--- config.mk ---
export PLATFORM = ihp-sg13g2
export DESIGN_NAME = id_ex_stage
export DESIGN_NICKNAME = d
export VERILOG_FILES = /design/src/rtl/id_ex_stage.sv
export SDC_FILE = /design/constraint.sdc
export NUM_CORES = 1
export LEC_CHECK = 0
export ABC_AREA = 1
export BUFFER_PORTS_ARGS = -buffer_cell sg13g2_buf_2
export CAP_MARGIN = 40
export CORE_MARGIN = 30
export CORE_UTILIZATION = 40
export CTS_CLUSTER_SIZE = 5
export DETAILED_ROUTE_END_ITERATION = 8
export HOLD_SLACK_MARGIN = 0.08
export PLACE_DENSITY = 0.77
export SLEW_MARGIN = 0
export SYNTH_ARGS = -nofsm -noshare
export SYNTH_HDL_FRONTEND = slang
export SYNTH_SLANG_ARGS = --single-unit
--- constraint.sdc ---
create_clock -name clk -period 5.77 [get_ports clk]
set_input_delay 0.2885 -clock clk [delete_from_list [all_inputs] [get_ports clk]]
set_output_delay 0.2885 -clock clk [all_outputs]
set_load 0.005 [all_outputs]
--- src/rtl/id_ex_stage.sv ---
// ID/EX pipeline register with load-use hazard detection, EX-flush bubbles and perf counters.
// Latency: an instruction loaded on an edge is visible on ex_* one cycle later.
// Backpressure: combinational stall to IF/ID on load-use; a bubble replaces the held instruction.
//
// Ports:
//   clk, reset               rising-edge clock, asynchronous active-high reset
//   id_valid, id_ctrl, ...   decoded ID-slot instruction (ctrl order: {Branch,MemRead,MemtoReg,
//                            ALUOp[1:0],MemWrite,ALUSrc,RegWrite,Jump,Jalr})
//   ex_flush                 taken branch/jump resolved in EX; kills the ID instruction
//   stall                    hold PC and IF/ID this cycle
//   ex_*                     registered copies of the id_* fields, zero for a bubble
//   stall_cnt, flush_cnt     saturating counts of cycles with stall / ex_flush asserted
module id_ex_stage #(
    parameter int XLEN  = 32,
    parameter int CNT_W = 32
) (
    input  logic             clk,
    input  logic             reset,
    input  logic             id_valid,
    input  logic [9:0]       id_ctrl,
    input  logic [XLEN-1:0]  id_pc,
    input  logic [XLEN-1:0]  id_rs1_data,
    input  logic [XLEN-1:0]  id_rs2_data,
    input  logic [XLEN-1:0]  id_imm,
    input  logic [4:0]       id_rs1,
    input  logic [4:0]       id_rs2,
    input  logic [4:0]       id_rd,
    input  logic [2:0]       id_funct3,
    input  logic             id_funct7b5,
    input  logic             ex_flush,
    output logic             stall,
    output logic             ex_valid,
    output logic [9:0]       ex_ctrl,
    output logic [XLEN-1:0]  ex_pc,
    output logic [XLEN-1:0]  ex_rs1_data,
    output logic [XLEN-1:0]  ex_rs2_data,
    output logic [XLEN-1:0]  ex_imm,
    output logic [4:0]       ex_rs1,
    output logic [4:0]       ex_rs2,
    output logic [4:0]       ex_rd,
    output logic [2:0]       ex_funct3,
    output logic             ex_funct7b5,
    output logic [CNT_W-1:0] stall_cnt,
    output logic [CNT_W-1:0] flush_cnt
);

    localparam int MEMREAD_BIT = 8;

    logic rd_match;
    logic load;

    // Both sources are compared regardless of opcode; a false stall only costs one cycle.
    // x0 is never a real producer, so a load to x0 cannot create a hazard.
    assign rd_match = (ex_rd != 5'd0) && ((ex_rd == id_rs1) || (ex_rd == id_rs2));

    // A flush kills the ID instruction anyway, so stalling it would be pointless.
    assign stall = id_valid & ex_valid & ex_ctrl[MEMREAD_BIT] & ~ex_flush & rd_match;

    assign load = id_valid & ~ex_flush & ~stall;

    always_ff @(posedge clk or posedge reset) begin
        if (reset) begin
            ex_valid    <= 1'b0;
            ex_ctrl     <= '0;
            ex_pc       <= '0;
            ex_rs1_data <= '0;
            ex_rs2_data <= '0;
            ex_imm      <= '0;
            ex_rs1      <= '0;
            ex_rs2      <= '0;
            ex_rd       <= '0;
            ex_funct3   <= '0;
            ex_funct7b5 <= 1'b0;
        end else if (load) begin
            ex_valid    <= 1'b1;
            ex_ctrl     <= id_ctrl;
            ex_pc       <= id_pc;
            ex_rs1_data <= id_rs1_data;
            ex_rs2_data <= id_rs2_data;
            ex_imm      <= id_imm;
            ex_rs1      <= id_rs1;
            ex_rs2      <= id_rs2;
            ex_rd       <= id_rd;
            ex_funct3   <= id_funct3;
            ex_funct7b5 <= id_funct7b5;
        end else begin
            // Bubble: everything zeroed so no RegWrite/MemWrite leaks downstream.
            ex_valid    <= 1'b0;
            ex_ctrl     <= '0;
            ex_pc       <= '0;
            ex_rs1_data <= '0;
            ex_rs2_data <= '0;
            ex_imm      <= '0;
            ex_rs1      <= '0;
            ex_rs2      <= '0;
            ex_rd       <= '0;
            ex_funct3   <= '0;
            ex_funct7b5 <= 1'b0;
        end
    end

    // Saturating counters: hold at all-ones instead of wrapping.
    always_ff @(posedge clk or posedge reset) begin
        if (reset) begin
            stall_cnt <= '0;
        end else if (stall && (stall_cnt != '1)) begin
            stall_cnt <= stall_cnt + 1'b1;
        end
    end

    always_ff @(posedge clk or posedge reset) begin
        if (reset) begin
            flush_cnt <= '0;
        end else if (ex_flush && (flush_cnt != '1)) begin
            flush_cnt <= flush_cnt + 1'b1;
        end
    end

endmodule

==> impl_metrics.json <==
{
  "clock_skew_ns": 0.00979,
  "wl_per_cell_um": 35.1,
  "drtPass1Iterations": 4,
  "cp-end-kind": "flop",
  "cts_buffers": 54,
  "yosysTopAreaCellShare_pct": 68.5,
  "worst_pin_slew_ns": 0.375,
  "track_usage_pct": 8.18,
  "period_share_pct": 61.3,
  "die_h_um": 259,
  "syn2layout_area_growth_pct": 37.7,
  "pwr_density_cell_nw_per_um2": 193,
  "timing.setup.tns_ns": 0,
  "grt_first_pass_wirelength_um": 60600,
  "tritoncts": "done",
  "ys_ff_latch": 222,
  "nNetsFinal": 1390,
  "pwr-share-clk_pct": 43.9,
  "drv_cap": 0,
  "clock_path_buffers": 3,
  "holdWs_ns": 0.130,
  "avgSynthCellArea_um2": 21.2,
  "ys_seq_area_share_pct": 68.5,
  "p_int_mw": 3.58,
  "num_vias": 6647,
  "status": "finished clean",
  "clkSlewWorstSetupHoldPaths_ns": 0.02,
  "ir_worst_vdd_uv": 2330,
  "clkLatencyLatePin_ns": 0.31,
  "vias_per_cell": 5.40,
  "netlist_area_um2": 15900,
  "grt_pass1_vias": 7088,
  "root_buffer": "buf_8",
  "max_freq_mhz": 283,
  "num_io_pins": 384,
  "p_seq_share_pct": 51.5,
  "metal2_length_um": 23300,
  "die_x_um": 259,
  "hold_violations": 0,
  "multi_input_area_um2": 4290,
  "hold_class": "input port to flop",
  "drv_fanout": 0,
  "p_sw_share_pct": 15.1,
  "die-area_um2": 67200,
  "rsz0062_at_grt": "false",
  "cts_resized": 0,
  "cts_setup_buffers": 0,
  "initial_core_util_pct": 40.7,
  "core-area_um2": 39100,
  "comb_power_share_pct": 4.6,
  "syn_nets": 909,
  "critPathArrivalTime_ns": 3.71,
  "synth.area.top_cells": "dfrbpq_1 (68%), nor2b_1 (8.9%), xnor2_1 (3.9%)",
  "start_kind": "flop",
  "synth_cell_types": 25,
  "dr_wl_metal4_um": 663,
  "drt-initial-drc-count": 328,
  "setup_viol": 0,
  "hpwl_um": 36100,
  "holdBufCountCts": 0,
  "dr_wl_metal3_um": 19300,
  "power_switching_mw": 0.638,
  "drc_errors": 0,
  "path_class": "flop to flop",
  "n_fill_cell": 2005,
  "period_needed_ns": 3.54,
  "cts_sinks": 222,
  "power_mw": 4.21,
  "port_buffers": 383,
  "ys_warn_count": 1,
  "grt_antenna_before_repair": 0,
  "tap-cell-count": 0,
  "place_area_um2": 19500,
  "ff_latch_area_um2": 10900,
  "place_congestion": 0.639,
  "yosys.area.top_type": "dfrbpq_1",
  "rows": 52,
  "finalInstanceArea_um2": 21900,
  "maxSlewViolCount": 0,
  "drive_gt1_share_pct": 38.7,
  "p_leak_nw": 1260,
  "cts_max_level": 3,
  "synth_cells": 748,
  "max_slew_margin_pct": 85.0,
  "grt_max_degree": 9,
  "synthFlopType": "dfrbpq_1",
  "n_antenna_cell": 0,
  "final_antenna_net_count": 0,
  "gr-total-overflow": 0,
  "path_max_fanout": 8,
  "wl_um": 43200,
  "worstPathRequired_ns": 5.95,
  "yosysMostFrequentCell": "dfrbpq_1",
  "synth_common_cells": "dfrbpq_1 (222), nor2b_1 (155), nand2_1 (65), o21ai_1 (54), inv_1 (50)"
}
-- power by group through the flow --
| stage | logic (mW) | clock network [mW] | registers (mW) |
|---|---|---|---|
| final | 0.193 | 1.85 | 2.17 |
| after global routing | 0.208 | 1.92 | 2.17 |
| after CTS | 0.194 | 1.87 | 2.17 |
| after detailed placement | 0.192 | 0 | 2.19 |
| after global placement | 0.188 | 0 | 2.18 |
| after floorplan | 0.0851 | 0 | 2.21 |
-- metrics by stage --
stage	util, %	worst slack, ns	instances
after floorplan	-	1.52	748
after global placement	49.8	2.47	1173
after detailed placement	49.8	2.27	1173
after CTS	56.0	2.24	1231
after global routing	56.0	1.85	1231
final	56.0	2.23	1231
-- flip-flops by register name, indices dropped and copies added (netlist names), 10 cells and up --
register and cells:
ex_ctrl 10, ex_imm 32, ex_pc 32, ex_rs1_data 32
ex_rs2_data 32, flush_cnt 32, stall_cnt 32
-- cell type report --
cell class                 instances  area share [%]
sequential                       222            49.7
clock buffer                      58            11.0
multi-input combinational        443            19.6
timing repair buffer             457            18.3
inverter                          51            1.28
-- worst paths after layout --
path	start	endpoint	slack [ns]	cells after the start
worst max-delay path	flush_cnt[0]$_DFFE_PP0P_	flush_cnt[7]$_DFFE_PP0P_	2.23	19
worst min-delay path	id_rs2_data[17]	ex_rs2_data[17]$_DFF_PP0_	0.13	2
worst max register to register	flush_cnt[0]$_DFFE_PP0P_	flush_cnt[7]$_DFFE_PP0P_	2.23	19
worst min register to register	stall_cnt[12]$_DFFE_PP0P_	stall_cnt[12]$_DFFE_PP0P_	0.30	2
max in group asynchronous	reset	stall_cnt[12]$_DFFE_PP0P_	3.98	8
min in group asynchronous	reset	ex_imm[22]$_DFF_PP0_	0.33	2
-- cell usage in the layout, fill, tap and decap left out --
cell and instances:
inv_2 1, buf_2 383, a221oi_1 1, nand3_1 14, buf_1 74, nor3_1 6
nor2_1 22, a21o_1 2, nand2_2 23, inv_1 50, nand4_1 14, xor2_1 5
and3_1 1, nor3_2 10, a22oi_1 3, nand2_1 65, nor2_2 1, nand2b_1 10
buf_8 10, and2_1 2, dfrbpq_1 222, xnor2_1 43, buf_16 48, nor2b_1 155
o21ai_1 54, a21oi_1 12
-- per-layer routing --
layer,GRT usage [%],share of wire (%)
Metal4,0.189,1.5
Metal3,13.2,45
Metal2,20.0,54
Metal5,0,0
-- critical path, stage by stage (launching register included) --
cell,delay [ns]
dfrbpq_1,0.23
nand2_2,0.09
nor3_2,0.13
nand4_1,0.27
nor3_2,0.16
nand4_1,0.23
nor3_2,0.17
nand3_1,0.19
nor3_2,0.17
nand3_1,0.26
nor3_2,0.18
nand3_1,0.24
nor3_2,0.20
nand2_2,0.08
nand2_2,0.07
buf_1,0.19
buf_1,0.21
buf_1,0.22
nand2_2,0.07
o21ai_1,0.04
-- logic make-up (layout without fill, tap and decap cells) --
family          count (synthesis)  in the layout  share of synthesized area (%)
simple gates                  323            323                           18.4
xor+xnor                       48             48                           4.39
compound gates                 72             72                           4.23
flops                         222            222                           68.5
buf+inv                        83            566                           4.52
No activity file was read; power rests on OpenSTA's default activity.
